<file path="config.mk">
export PLATFORM = ihp-sg13g2
export DESIGN_NAME = image_stream_ctrl
export DESIGN_NICKNAME = d
export VERILOG_FILES = /design/src/rtl/image_stream_ctrl.sv
export SDC_FILE = /design/constraint.sdc
export NUM_CORES = 1
export LEC_CHECK = 0
export BUFFER_PORTS_ARGS = -buffer_cell sg13g2_buf_1
export CORE_UTILIZATION = 30
export DETAILED_ROUTE_END_ITERATION = 10
export GPL_ROUTABILITY_DRIVEN = 0
export PLACE_DENSITY = 0.47
export SKIP_LAST_GASP = 1
export SLEW_MARGIN = 20
export SYNTH_ARGS = -nofsm -noshare
export SYNTH_HDL_FRONTEND = slang
export SYNTH_SLANG_ARGS = --single-unit
</file>
<file path="constraint.sdc">
create_clock -name clk -period 1.1 [get_ports clk]
set_input_delay 0.11 -clock clk [delete_from_list [all_inputs] [get_ports clk]]
set_output_delay 0.11 -clock clk [all_outputs]
set_load 0.05 [all_outputs]
</file>
<file path="src/rtl/image_stream_ctrl.sv">
// Frame sequencer for the pixel-source datapath.
// On an accepted start it reads one stored image set out of the pixel memory,
// one address per cycle, and streams the pixels out over valid/ready with
// first/last markers. The memory has a fixed 1-cycle read latency. Returns land
// in a 2-entry fall-through FIFO, so a return can leave in the same cycle it
// arrives. Reads are throttled so that queued plus in-flight pixels never
// exceed two.
//
// Stream handshake: a beat transfers in any cycle where out_valid && out_ready.
// While out_valid is high and out_ready is low, out_data, out_first and
// out_last hold stable. out_valid never drops until the beat transfers, except
// on abort or reset.
module image_stream_ctrl #(
  parameter int PIXELS   = 784,
  parameter int ADDR_W   = 10,
  parameter int NUM_SETS = 2,
  parameter int SEL_W    = 1
) (
  input  logic              clk,
  input  logic              rst,
  input  logic              start,
  input  logic [SEL_W-1:0]  set_sel,
  input  logic              abort,
  output logic              mem_rd_en,
  output logic [ADDR_W-1:0] mem_addr,
  output logic [SEL_W-1:0]  mem_sel,
  input  logic [7:0]        mem_rd_data,
  output logic [7:0]        out_data,
  output logic              out_valid,
  input  logic              out_ready,
  output logic              out_first,
  output logic              out_last,
  output logic              busy,
  output logic              frame_done,
  output logic              sel_err,
  output logic [15:0]       frame_cnt,
  output logic [1:0]        state_dbg
);

  typedef enum logic [1:0] {
    S_IDLE   = 2'd0,
    S_STREAM = 2'd1,
    S_DRAIN  = 2'd2,
    S_DONE   = 2'd3
  } state_t;

  localparam logic [ADDR_W-1:0] LAST_IDX = ADDR_W'(PIXELS - 1);

  state_t            state, state_nxt;
  logic [ADDR_W-1:0] issue_cnt;
  logic [ADDR_W-1:0] beat_cnt;
  logic              inflight;
  logic [7:0]        fifo_mem [2];
  logic              wr_ptr, rd_ptr;
  logic [1:0]        fifo_count;

  logic              sel_valid, start_ok, start_bad, abort_hit;
  logic              pop, push_st, pop_st;
  logic [2:0]        occ_after_pop;

  // Start qualification and abort gating (abort only matters outside IDLE).
  always_comb begin
    sel_valid = int'(set_sel) < NUM_SETS;
    start_ok  = (state == S_IDLE) && start && sel_valid;
    start_bad = (state == S_IDLE) && start && !sel_valid;
    abort_hit = abort && (state != S_IDLE);
  end

  // Output head: stored FIFO entry first, otherwise the return arriving this cycle.
  always_comb begin
    out_valid = (fifo_count != 2'd0) || inflight;
    out_data  = 8'd0;
    if (fifo_count != 2'd0) begin
      out_data = fifo_mem[rd_ptr];
    end else if (inflight) begin
      out_data = mem_rd_data;
    end
    pop           = out_valid && out_ready;
    push_st       = inflight && !((fifo_count == 2'd0) && pop);
    pop_st        = pop && (fifo_count != 2'd0);
    occ_after_pop = {1'b0, fifo_count} + {2'b00, inflight} - {2'b00, pop};
    out_first     = out_valid && (beat_cnt == '0);
    out_last      = out_valid && (beat_cnt == LAST_IDX);
  end

  // Next-state and read-issue decision; abort overrides everything.
  always_comb begin
    state_nxt = state;
    mem_rd_en = 1'b0;
    case (state)
      S_IDLE: begin
        if (start_ok) state_nxt = S_STREAM;
      end
      S_STREAM: begin
        mem_rd_en = occ_after_pop < 3'd2;
        if (mem_rd_en && (issue_cnt == LAST_IDX)) state_nxt = S_DRAIN;
      end
      S_DRAIN: begin
        if ((fifo_count == 2'd0) && !inflight) state_nxt = S_DONE;
      end
      S_DONE: begin
        state_nxt = S_IDLE;
      end
      default: state_nxt = S_IDLE;
    endcase
    if (abort_hit) begin
      state_nxt = S_IDLE;
      mem_rd_en = 1'b0;
    end
  end

  assign busy       = (state != S_IDLE);
  assign frame_done = (state == S_DONE) && !abort;
  assign mem_addr   = issue_cnt;
  assign state_dbg  = state;

  // State register.
  always_ff @(posedge clk) begin
    if (rst) state <= S_IDLE;
    else     state <= state_nxt;
  end

  // Issue counter and latched image set; the address holds at the last pixel.
  always_ff @(posedge clk) begin
    if (rst) begin
      issue_cnt <= '0;
      mem_sel   <= '0;
    end else if (start_ok) begin
      issue_cnt <= '0;
      mem_sel   <= set_sel;
    end else if (mem_rd_en && (issue_cnt != LAST_IDX)) begin
      issue_cnt <= issue_cnt + ADDR_W'(1);
    end
  end

  // A read issued this cycle returns next cycle; abort suppresses the issue.
  always_ff @(posedge clk) begin
    if (rst) inflight <= 1'b0;
    else     inflight <= mem_rd_en;
  end

  // FIFO pointers and occupancy; flushed on abort.
  always_ff @(posedge clk) begin
    if (rst || abort_hit) begin
      wr_ptr     <= 1'b0;
      rd_ptr     <= 1'b0;
      fifo_count <= 2'd0;
    end else begin
      if (push_st) wr_ptr <= ~wr_ptr;
      if (pop_st)  rd_ptr <= ~rd_ptr;
      fifo_count <= fifo_count + {1'b0, push_st} - {1'b0, pop_st};
    end
  end

  // FIFO storage; entries are only read while counted, so no reset needed.
  always_ff @(posedge clk) begin
    if (push_st) fifo_mem[wr_ptr] <= mem_rd_data;
  end

  // Output beat counter driving the first/last markers.
  always_ff @(posedge clk) begin
    if (rst)           beat_cnt <= '0;
    else if (start_ok) beat_cnt <= '0;
    else if (pop)      beat_cnt <= beat_cnt + ADDR_W'(1);
  end

  // Completed-frame counter (wraps naturally) and rejected-start pulse.
  always_ff @(posedge clk) begin
    if (rst) begin
      frame_cnt <= 16'd0;
      sel_err   <= 1'b0;
    end else begin
      if (frame_done) frame_cnt <= frame_cnt + 16'd1;
      sel_err <= start_bad;
    end
  end

endmodule
</file>
---- Yosys cells after proc, flatten, opt, wreduce, memory -nomap -nowiden ----
Memories as Yosys holds them, arrays and structs flattened. A register that Yosys moved wholly into a read port is not among the register bits.
Cells that the tools add are included.
storage, ports and cells
  flip-flop bits (word level) ............. 44
  bits in latches ......................... 0
  bits in writable memories ............... 16
  memory bits (read-only) ................. 0
  memories ................................ 1
memories
  name      words  width  read ports  clocked after Yosys merged registers in  wr ports  line  source
  fifo_mem  2      8      1           1                                        1         53    logic [7:0] fifo_mem [2];
cells by class
  add/sub/neg operators ................... 7
  multiply operators ...................... 0
  divide/modulo/power cells ............... 0
  magnitude comparators ................... 1
  equal/unequal tests ..................... 9
  shift operators ......................... 0
  mux-type cells .......................... 12
  bitwise logic cells ..................... 2
  reductions and logical operators ........ 25
operators with widths
  kind                     count
  $add A10 B1 Y10 const B  2
  $eq A10 B10 Y1 const B   2
  $add A16 B1 Y16 const B  1
  $mux W8                  2
  $logic_and A1 B1 Y1      12
  $logic_not A10 Y1        1
  $ne A10 B10 Y1 const B   1
  $pmux W2 S4              1
  $mux W1                  6
  $mux W2                  3
  $ne A2 B2 Y1 const B     3
  $eq A2 B2 Y1 const B     2
  $logic_not A2 Y1         2
  $reduce_bool A2 Y1       2
  $reduce_or A2 Y1         2
  $add A2 B1 Y3            1
  $logic_not A1 Y1         3
  $lt A3 B2 Y1 const B     1
  $reduce_and A3 Y1        1
  $sub A3 B1 Y3            1
  $add A2 B1 Y2            1
  $eq A2 B1 Y1 const B     1
  $logic_or A1 B1 Y1       2
  $not A1 Y1               2
  $sub A2 B1 Y2            1

---- Depth between registers and ports, before layout ----
Gate-level depths: netlist of run 1.
  depth after elaboration ................. 8
  depth in mapped cells ................... 7
  depth with buffers taken out ............ 6

---- Least setup slack after synthesis of run 1 ----
OpenSTA, ideal clock, no wires.
  kind .................................... flip-flop to output port
  from .................................... register fifo_count[0]
  to ...................................... output out_first
  arrival ................................. 1,359 ps
  required time ........................... 990 ps
  slack ................................... -369 ps
  stages on the path, launching flop included .. 5
  path through ............................ dfrbpq_1 > nor3_1 > inv_1 > nand2_1 > nor4_1
on the way
  word-level cells in the longest chain between the ends .. 3
ends and longest elaborated chain
  what                      line  source
  start: declaration        55    logic [1:0] fifo_count;
  start signal: assignment  151   fifo_count <= fifo_count + {1'b0, push_st} - {1'b0, pop_st};
  $reduce_bool A2 Y1        71    out_valid = (fifo_count != 2'd0) || inflight;
  $logic_or A1 B1 Y1        71
  net out_valid             29    output logic out_valid,
  $logic_and A1 B1 Y1       82    out_first = out_valid && (beat_cnt == '0);
  end: declaration          31    output logic out_first,
The timed path passes the listed nets, and every way through them passes these cells.

---- Worst setup path in the final report of run 1 ----
  from .................................... register inflight
  to ...................................... output mem_rd_en
on the way
  word-level cells in the longest chain between the ends .. 6
  elaborated cells on any way between the ends .. 7
ends and longest elaborated chain
  what                                                                   line  source
  start: declaration                                                     52    logic inflight;
  start signal: assignment                                               139   else inflight <= mem_rd_en;
  parallel branches: the longest is 2 deep, another holds $add A2 B1 Y3  -
  $sub A3 B1 Y3 (*)                                                      81    occ_after_pop = {1'b0, fifo_count} + {2'b00, inflight} - {2'b00, pop};
  $lt A3 B2 Y1 (*)                                                       95    mem_rd_en = occ_after_pop < 3'd2;
  $mux W1 (*)                                                            90    case (state)
  $mux W1 (*)                                                            106   if (abort_hit) begin
  end: declaration                                                       24    output logic mem_rd_en,
Mark *: on every way between the ends.

==> metrics.yaml, run 1 <==
grt_setup_unrepaired: "yes"
hold_slack_ps: 152.3
layout.nets: 551
clockPowerShare: 0.342
multiInputGateArea_um2: 2468
max_slew.worst_pin.slew_ps: 231.1
worst_slack_ps: -145.0
finalClockSkew_ps: 4.028
cts_buffers: 17
regArea_um2: 3012
die_y_um: 171.6
worst-endpoint-arrival_ps: 1140
cts_buffer_depth: 2
io_pins: 58
grt_max_degree: 17
p_per_area_nw_per_um2: 676.3
post-place-cells: 476
io_buffers: 56
clk_latency_ps: 330
overflow: 0
critPathTopFamily: "buffers and inverters"
seqPwrFrac: 0.573
fmax_mhz: 803.2
n_tap_cell: 0
htree_levels: 4
min_period_ps: 1245
drc: 0
routed_wl_um: 10630
setup_violations: 16
n_antenna_cell: 0
avgSynthCellArea_um2: 17.84
internal_power_uw: 4602
cp_max_fo: 5
critPathRequiredTime_ps: 990
max_stage_delay_ps: 190
drtPass1Iterations: 4
start_util: 0.3106
p_leak_uw: 0.6592
critPathLaunchType: "register"
hp-class: "input pin to register"
grt_usage: 0.05223
stdcell_count: 549
grt_pass1_wl_um: 17410
syn-instance-count: 314
violations: "fanout limit, setup timing"
drv_slew: 0
p_sw_uw: 944.8
status: "finished, violations left"
yosysUniqueCellTypes: 35
routedWlPerCell_um: 19.37
pre_cts_ws_ps: 0.8193
core-area_um2: 18040
tns_ps: -1320
p_comb_frac: 0.084
area_growth_pct: 46.45
yosysSeqAreaShare: 0.5335
drt_iter0_drc: 87
slew_headroom: 0.9078
rows: 35
cts_root_buf: "buf_4"
hpwl_um: 7686
final_util: 0.4548
mostFrequentLayoutCell: "buf_1"
period_share: 1.132
cts_sinks: 61
ys_ff_latch: 61
drv_fanout: 1
fillerInstances: 1114
vias: 2701
die_w_um: 171.6
worst-path-buf-inv: 5
tritoncts: "built"
routed_via_density: 4.920
grt_pass1_vias: 2857
drive_gt1_frac: 0.1639
swShare: 0.1703
hold_violations: 0
end_kind: "output pin"
die_area_um2: 29460
mostFrequentLayoutCells: "118 x buf_1, 61 x tiehi, 48 x dfrbpq_1"
yosysWarnings: 1
clkTransAtPathRegs_ps: 30
crit_type: "register to output pin"
syn_area_um2: 5601
maxCapViolations: 0
crit_path_cell_trace: "buf_8 > nand2b_2 > nand2_2 > nand3_1 > buf_1 > buf_4 > inv_8 > buf_16"
ir_worst_vdd_mv: 6.172
postRouteAntennaNets: 0
crit_slowest_cell: "dfrbpq_2"
antenna_found_initial: 0
-- power by group through the flow --
stage | Sequential [µW] | Combinational [µW] | Clock, µW
floorplan | 3210 | 247 | 0
global placement | 3210 | 375 | 0
detailed placement | 3210 | 376 | 0
CTS | 3180 | 450 | 1970
global route | 3190 | 513 | 2080
finish | 3180 | 468 | 1900
-- Yosys cell counts (all sizes together) --
cell type,number,share of area
a21oi,19,0.031
nor4,6,0.016
a21o,3,0.0068
nand3,18,0.029
nor2,43,0.056
nand2,18,0.024
mux2,16,0.052
buf,13,0.023
and3,4,0.0091
xor2,21,0.054
o21ai,16,0.026
and2,6,0.0097
tielo,1,0.0013
nand3b,2,0.0045
or4,1,0.0026
and4,6,0.016
nor2b,10,0.017
nor3,7,0.011
or3,2,0.0045
or2,2,0.0032
dfrbpq,61,0.53
xnor2,10,0.026
tiehi,1,0.0013
inv,13,0.014
a221oi,2,0.0052
nand4,10,0.019
nand2b,3,0.0049
-- worst paths after layout --
kind	start	to	slack (ps)	depth (start not counted)
worst min register to register	mem_addr[3]	mem_addr[3]	300	2
worst max-delay path	inflight	mem_rd_en	-150	8
worst max register to register	inflight	inflight	-100	13
worst min-delay path	out_ready	fifo_count[1]	150	5
-- layer usage --
metal   share of wire  vias up  wire [µm]  track usage
Metal3           0.42       26       4418      0.07941
Metal2           0.57     1156       6093       0.1354
Metal4          0.010        2        109            0
Metal1              -     1517          -            -
Metal5         0.0012        -         13            0
-- final cells by class --
cell class,instances,area share
Timing Repair Buffer,157,0.2064
Clock inverter,3,0.001991
Sequential cell,61,0.3672
Tie cell,62,0.05486
Inverter,13,0.01128
Clock buffer,28,0.05751
Multi-Input combinational cell,225,0.3008
-- flip-flops by register name, indices dropped and copies added, names as in the netlist, named ones only --
register	flops
beat_cnt	10
mem_addr	10
frame_cnt	16
wr_ptr	1
mem_sel	1
state_dbg	2
rd_ptr	1
inflight	1
fifo_mem	16
fifo_count	2
-- repair_timing --
action,4_1_cts,5_1_grt
setup endpoints to repair,18,49
gates resized for setup,36,20
gates cloned,0,0
setup buffers,28,11
hold buffers,11,0
endpoints found under the hold margin,18,0
pin swaps,12,20
-- tightest hold or removal path, stage by stage --
cell	delay, ps
buf_1	90
nor2b_2	50
buf_1	80
nor2_1	70
nor4_1	50
-- through the flow --
stage | power (µW) | cell area, µm²
after floorplan | 3461 | 6082
after global placement | 3583 | 6958
after detailed placement | 3585 | 6958
after CTS | 5597 | 8032
after global routing | 5785 | 8203
final | 5547 | 8203
-- kinds of logic after synthesis --
| group | synth area share |
|---|---|
| simple gates | 0.2268 |
| flops | 0.5335 |
| compound gates | 0.06868 |
| xor+xnor | 0.08034 |
| buf+inv | 0.03628 |
| mux | 0.05183 |
| other cells | 0.002592 |
Note: power is estimated with default switching activity, not from simulation.
==> run 2: changes to the inputs <==
--- a/config.mk
+++ b/config.mk
@@ -10,6 +10,7 @@
 export DETAILED_ROUTE_END_ITERATION = 10
 export GPL_ROUTABILITY_DRIVEN = 0
 export PLACE_DENSITY = 0.47
+export SETUP_SLACK_MARGIN = 0.05
 export SKIP_LAST_GASP = 1
 export SLEW_MARGIN = 20
 export SYNTH_ARGS = -nofsm -noshare
==> run 2 against run 1 <==
  * The run still ends with fanout limit, setup timing unresolved
  * Clock power barely moved
  * Combinational power rose by 4.3%
  * Sequential power barely moved
  * Worst hold slack got worse by 120 ps
  * Maximum frequency rose by 1.2%
  * Count of clock-buffer cells in the layout rose by 1
  * First-iteration DRC count fell by 21%
==> metrics.yaml, run 2 (same netlist as run 1, synthesis figures left out) <==
r2r_end: "mem_addr[5]"  # was inflight
clkTransAtPathRegs_ps: 30  # about the same
grt_setup_unrepaired: "yes"  # unchanged
crit_path_frequent_cell: "buf_8"
drv_slew: 0  # unchanged
routed_via_density: 4.932  # was 4.920
rows: 35  # unchanged
top_regs: "fifo_mem (16), frame_cnt (16)"  # unchanged
mostFrequentLayoutCells: "102 x buf_1, 61 x tiehi, 44 x dfrbpq_1"  # was 118 x buf_1, 61 x tiehi, 48 x dfrbpq_1
maxCapViolations: 0  # unchanged
total_power_uw: 5587  # was 5547 µW
post-place-cells: 464  # was 476
worstHoldPathCells: 3  # was 5
vias: 2693  # was 2,701
grt_usage: 0.05219  # was 0.05223
postRouteAntennaNets: 0  # unchanged
drive_gt1_frac: 0.2271  # was 0.1639
grt_max_degree: 17  # unchanged
final_util: 0.4667  # was 0.4548
stdcell_count: 546  # was 549
cts_sinks: 61  # unchanged
slew_headroom: 0.9084  # was 0.9078
die_w_um: 171.6  # unchanged
rr_worst_depth: 10  # was 13
critPathLaunchType: "register"  # unchanged
drc: 0  # unchanged
setup_violations: 30  # was 16
cts_buffer_depth: 2  # unchanged
overflow: 0  # unchanged
area_growth_pct: 50.28  # was 46.45%
layout.nets: 547  # was 551
hold_start: "start"  # was out_ready
grt_pass1_wl_um: 17350  # was 17,410 µm
tns_ps: -2255  # was -1320 ps
n_tap_cell: 0  # unchanged
status: "finished, violations left"  # unchanged
mostFrequentLayoutCell: "buf_1"  # unchanged
rr_startpoint: "inflight"  # unchanged
drtPass1Iterations: 4  # unchanged
hp-class: "input pin to register"  # unchanged
htree_levels: 4  # unchanged
io_pins: 58  # unchanged
routed_wl_um: 10870  # was 10,630 µm
holdPathEnd: "mem_sel"  # was fifo_count[1]
worst-path-buf-inv: 5  # unchanged
drv_fanout: 1  # unchanged
finalClockSkew_ps: 4.157  # was 4.028 ps
period_share: 1.118  # was 1.132
min_period_ps: 1230  # was 1245 ps
p_leak_uw: 0.6504  # was 0.6592 µW
clk_latency_ps: 330  # about the same
worst-endpoint-arrival_ps: 1440  # was 1140 ps
core-area_um2: 18040  # unchanged
die_area_um2: 29460  # unchanged
io_buffers: 56  # unchanged
end_kind: "register"  # was output pin
placedInstanceArea_um2: 6873  # was 6958 µm²
antenna_found_initial: 0  # unchanged
hpwl_um: 7699  # was 7686 µm
crit_type: "register to register"  # was register to output pin
crit_path_cell_trace: "buf_8 > nand2b_2 > nand2_2 > nand3_1 > buf_4 > buf_8 > buf_8 > buf_16 > or3_1 > a21oi_2"  # was buf_8 > nand2b_2 > nand2_2 > nand3_1 > buf_1 > buf_4 > inv_8 > buf_16
start_util: 0.3106  # unchanged
ir_worst_vdd_mv: 9.018  # was 6.172 mV
cts_buffers: 17  # unchanged
violations: "fanout limit, setup timing"  # unchanged
critPathTopFamily: "buffers and inverters"  # unchanged
fillerInstances: 1098  # was 1,114
die_y_um: 171.6  # unchanged
r2r_slack_ps: -130  # was -100 ps
grt_pass1_vias: 2785  # was 2,857
drt_iter0_drc: 69  # was 87
worst_slack_ps: -130.3  # was -145.0 ps
critPathRequiredTime_ps: 1310  # was 990 ps
crit_slowest_cell: "dfrbpq_2"  # unchanged
max_slew.worst_pin.slew_ps: 229.7  # was 231.1 ps
fmax_mhz: 812.8  # was 803.2 MHz
max_stage_delay_ps: 200  # was 190 ps
multiInputGateArea_um2: 2544  # was 2468 µm²
design_area_um2: 8417  # was 8203 µm²
regArea_um2: 3019  # was 3012 µm²
p_per_area_nw_per_um2: 663.7  # was 676.3 nW/µm²
cp_max_fo: 7  # was 5
routedWlPerCell_um: 19.91  # was 19.37 µm
cts_root_buf: "buf_4"  # unchanged
n_antenna_cell: 0  # unchanged
tritoncts: "built"  # unchanged
hold_violations: 0  # unchanged
-- run 2: changes by cell type in the layout (fill, tap and decap cells not counted), sizes merged --
cell         previous run  this run
dlygate4sd3            11        10
buf                   174       172
-- run 2: layout make-up --
class                      count  area share
inverter                      13     0.01142
sequential                    61      0.3587
timing repair buffer         153      0.2153
clock inverter                 3    0.001940
multi-input combinational    225      0.3022
tie                           62     0.05346
clock buffer                  29     0.05691
-- run 2: worst max path at each step --
stage                            start             to  cells after the start
final                         inflight    mem_addr[5]                     10
after floorplan           state_dbg[1]  frame_cnt[12]                      6
after global placement        inflight    mem_addr[1]                      8
after detailed placement  state_dbg[1]  fifo_count[1]                      6
after global routing      state_dbg[0]  frame_cnt[14]                      8
after CTS                     inflight      mem_rd_en                      6
-- run 2: worst register-to-register path: cells and delay by family, from the launching register on --
| kind | cells | stage delay [ps] |
|---|---|---|
| buf+inv | 5 | 430 |
| simple gates | 4 | 420 |
| flops | 1 | 200 |
| compound gates | 1 | 70 |
-- run 2: stage by stage --
step                hold slack (ps)  worst slack [ps]
floorplan                     219.3            -71.64
global placement              290.4            -17.36
detailed placement            290.9            -37.32
CTS                           5.796            -154.2
global route                  28.49            -249.8
finish                        31.06            -130.3
-- run 2: what timing repair did --
action / in CTS / in global routing
pin swaps: 20 / 27
resized for setup: 46 / 53
endpoints found under the setup margin: 43 / 70
endpoints found under the hold margin: 12 / 2
setup buffers: 29 / 16
hold buffers: 8 / 2
-- run 2: layer usage --
layer	vias up	routed length (µm)	track usage
Metal1	1516	-	-
Metal2	1169	6285	0.1328
Metal3	8	4536	0.08132
Metal4	0	49	0
Metal5	-	0	0
-- run 2: report_power, final --
group	switching, µW	internal, µW
clock network	691	1220
registers	34.2	3150
logic	231	257
==> run 3: changes to the inputs <==
--- a/config.mk
+++ b/config.mk
@@ -6,10 +6,10 @@
 export NUM_CORES = 1
 export LEC_CHECK = 0
 export BUFFER_PORTS_ARGS = -buffer_cell sg13g2_buf_1
-export CORE_UTILIZATION = 30
+export CORE_UTILIZATION = 51
 export DETAILED_ROUTE_END_ITERATION = 10
 export GPL_ROUTABILITY_DRIVEN = 0
-export PLACE_DENSITY = 0.47
+export PLACE_DENSITY = 0.75
 export SETUP_SLACK_MARGIN = 0.05
 export SKIP_LAST_GASP = 1
 export SLEW_MARGIN = 20
==> run 3 against run 2 <==
  * The flow still finishes with violations (fanout limit, setup timing)
  * First-iteration DRC count grew to 2.7 times the previous value
  * Routed wire length is 4.1% higher
  * Sequential share of layout area is 0.58 points higher
  * Worst setup slack worse by 35 ps
  * Global-route usage is 2.7 points higher
  * Clock power is 2% lower
  * Die area is 34% lower
  * Final cell count is 1.8% lower
  * Combinational power is 2% lower
  * Clock skew hardly changed
  * Non-clock buffer count is 9 lower
  * Worst hold slack better by 5.2 ps
  * Critical endpoint is now mem_rd_en
  * Largest power group unchanged
==> metrics.yaml, run 3 (same netlist as run 1, synthesis figures left out) <==
stdcell_count: 536  # was 546
grt_usage: 0.07881  # was 0.05219
setup_violations: 31  # was 30
io_buffers: 56  # unchanged
routedWlPerCell_um: 21.11  # was 19.91 µm
drv_slew: 0  # unchanged
crit_path_cell_trace: "nor2b_2 > o21ai_1 > nand3_1 > buf_4 > inv_4 > buf_8 > buf_16"  # was buf_8 > nand2b_2 > nand2_2 > nand3_1 > buf_4 > buf_8 > buf_8 > buf_16 > or3_1 > a21oi_2
mostFrequentLayoutCell: "buf_1"  # unchanged
die_w_um: 139.8  # was 171.6 µm
area_growth_pct: 47.88  # was 50.28%
grt_pass1_wl_um: 17240  # was 17,350 µm
drive_gt1_frac: 0.2239  # was 0.2271
mostFrequentLayoutCells: "98 x buf_1, 61 x tiehi, 44 x dfrbpq_1"  # was 102 x buf_1, 61 x tiehi, 44 x dfrbpq_1
seqPwrFrac: 0.575  # was 0.570
clockPowerShare: 0.339  # was 0.343
die_area_um2: 19540  # was 29,460 µm²
regArea_um2: 3019  # unchanged
hold_violations: 0  # unchanged
cp_max_fo: 4  # was 7
routed_wl_um: 11310  # was 10,870 µm
critPathRequiredTime_ps: 990  # was 1310 ps
wl_metal4_um: 448  # was 49 µm
p_per_area_nw_per_um2: 669.9  # was 663.7 nW/µm²
core-area_um2: 10630  # was 18,040 µm²
worstHoldPathCells: 3  # unchanged
pre_cts_ws_ps: -13.76  # was -37.32 ps
tritoncts: "built"  # unchanged
r2r_slack_ps: -90  # was -130 ps
die_y_um: 139.8  # was 171.6 µm
clkTransAtPathRegs_ps: 30  # about the same
violations: "fanout limit, setup timing"  # unchanged
routed-wl-metal3_um: 4126  # was 4536 µm
rr_worst_depth: 9  # was 10
r2r_end: "frame_cnt[10]"  # was mem_addr[5]
swShare: 0.1697  # was 0.1712
routed_via_density: 5.427  # was 4.932
holdPathEnd: "mem_sel"  # unchanged
design_area_um2: 8283  # was 8417 µm²
crit_slowest_cell: "dfrbpq_2"  # unchanged
n_antenna_cell: 0  # unchanged
layout.nets: 538  # was 547
vias: 2909  # was 2,693
cts_root_buf: "buf_4"  # unchanged
post-place-cells: 457  # was 464
crit_type: "register to output pin"  # was register to register
slew_headroom: 0.9072  # was 0.9084
critPathLaunchType: "register"  # unchanged
internal_power_uw: 4607  # was 4629 µW
status: "finished, violations left"  # unchanged
clk_latency_ps: 330  # about the same
end_kind: "output pin"  # was register
hp-class: "input pin to register"  # unchanged
start_util: 0.5269  # was 0.3106
n_tap_cell: 0  # unchanged
maxCapViolations: 0  # unchanged
fillerInstances: 432  # was 1,098
grt_pass1_vias: 2825  # was 2,785
cts_sinks: 61  # unchanged
period_share: 1.151  # was 1.118
total_power_uw: 5548  # was 5587 µW
hpwl_um: 7260  # was 7699 µm
cts_buffer_depth: 2  # unchanged
top_regs: "fifo_mem (16), frame_cnt (16)"  # unchanged
grt_setup_unrepaired: "yes"  # unchanged
overflow: 0  # unchanged
drc: 0  # unchanged
fmax_mhz: 790.1  # was 812.8 MHz
p_leak_uw: 0.2137  # was 0.6504 µW
finalClockSkew_ps: 4.034  # was 4.157 ps
cts_buffers: 17  # unchanged
drv_fanout: 1  # unchanged
multiInputGateArea_um2: 2538  # was 2544 µm²
htree_levels: 4  # unchanged
rows: 27  # was 35
max_slew.worst_pin.slew_ps: 232.8  # was 229.7 ps
tns_ps: -1959  # was -2255 ps
drt_iter0_drc: 189  # was 69
p_comb_frac: 0.086  # was 0.087
topRoutingLayerUsed: "Metal5"  # was Metal4
drtPass1Iterations: 4  # unchanged
worst_slack_ps: -165.6  # was -130.3 ps
grt_max_degree: 17  # unchanged
postRouteAntennaNets: 0  # unchanged
metal2_length_um: 6734  # was 6285 µm
rr_startpoint: "state_dbg[1]"  # was inflight
hold_start: "start"  # unchanged
min_period_ps: 1266  # was 1230 ps
io_pins: 58  # unchanged
antenna_found_initial: 0  # unchanged
p_sw_uw: 941.5  # was 956.5 µW
ir_worst_vdd_mv: 11.44  # was 9.018 mV
worst-endpoint-arrival_ps: 1160  # was 1440 ps
max_stage_delay_ps: 200  # about the same
placedInstanceArea_um2: 6815  # was 6873 µm²
==> run 3: changes by cell type in the layout (fill, tap and decap cells not counted), sizes merged <==
| cell | previous run | this run |
|---|---|---|
| dlygate4sd3 | 10 | 9 |
| buf | 172 | 163 |
==> run 3: worst max path at each step <==
| stage | from | endpoint | slack, ps | cells past startpoint |
|---|---|---|---|---|
| 4_1_cts | inflight | mem_rd_en | -170 | 8 |
| 3_5_place_dp | out_ready | mem_addr[8] | -10 | 7 |
| 2_1_floorplan | state_dbg[1] | frame_cnt[12] | -70 | 6 |
| 3_3_place_gp | out_ready | mem_addr[8] | 40 | 7 |
| 5_1_grt | inflight | mem_rd_en | -240 | 7 |
| 6_report | inflight | mem_rd_en | -170 | 7 |
==> run 3: metrics by stage <==
| step | util | hold WS [ps] |
|---|---|---|
| floorplan | - | 219.3 |
| global placement | 0.6411 | 282.3 |
| detailed placement | 0.6411 | 292.9 |
| CTS | 0.7471 | 6.984 |
| global route | 0.7791 | 33.29 |
| finish | 0.7791 | 36.27 |
==> run 3: repair_timing <==
action	4_1_cts	5_1_grt
pin swaps	21	29
setup buffers	31	21
hold buffers	8	1
endpoints found under the setup margin	30	50
gates resized for setup	45	52
endpoints found under the hold margin	13	1
==> run 3: final cells by class <==
class | count | area share
sequential | 61 | 0.3645
multi-input combinational | 225 | 0.3065
timing repair buffer | 144 | 0.2048
clock buffer | 28 | 0.05696
tie | 62 | 0.05433
inverter | 13 | 0.01095
clock inverter | 3 | 0.001972
==> run 3: layer usage <==
metal / vias to the layer above / global-route usage
Metal2: 1313 / 0.2261
Metal5: - / 0
Metal3: 93 / 0.1029
Metal1: 1501 / -
Metal4: 2 / 0.002146
==> run 3: worst max-delay path: cells and delay by family, from the launching register on <==
| family | cells | cell delay [ps] |
|---|---|---|
| AO/OA/AOI/OAI | 1 | 110 |
| flip-flops | 1 | 200 |
| AND/OR/NAND/NOR | 2 | 230 |
| buffers and inverters | 4 | 280 |
==> run 3: power by group through the flow <==
stage | registers, µW | clock network [µW] | logic, µW
final | 3190 | 1880 | 480
after global routing | 3190 | 2030 | 520
after CTS | 3190 | 1910 | 435
after detailed placement | 3210 | 0 | 362
after global placement | 3210 | 0 | 355
after floorplan | 3210 | 0 | 246
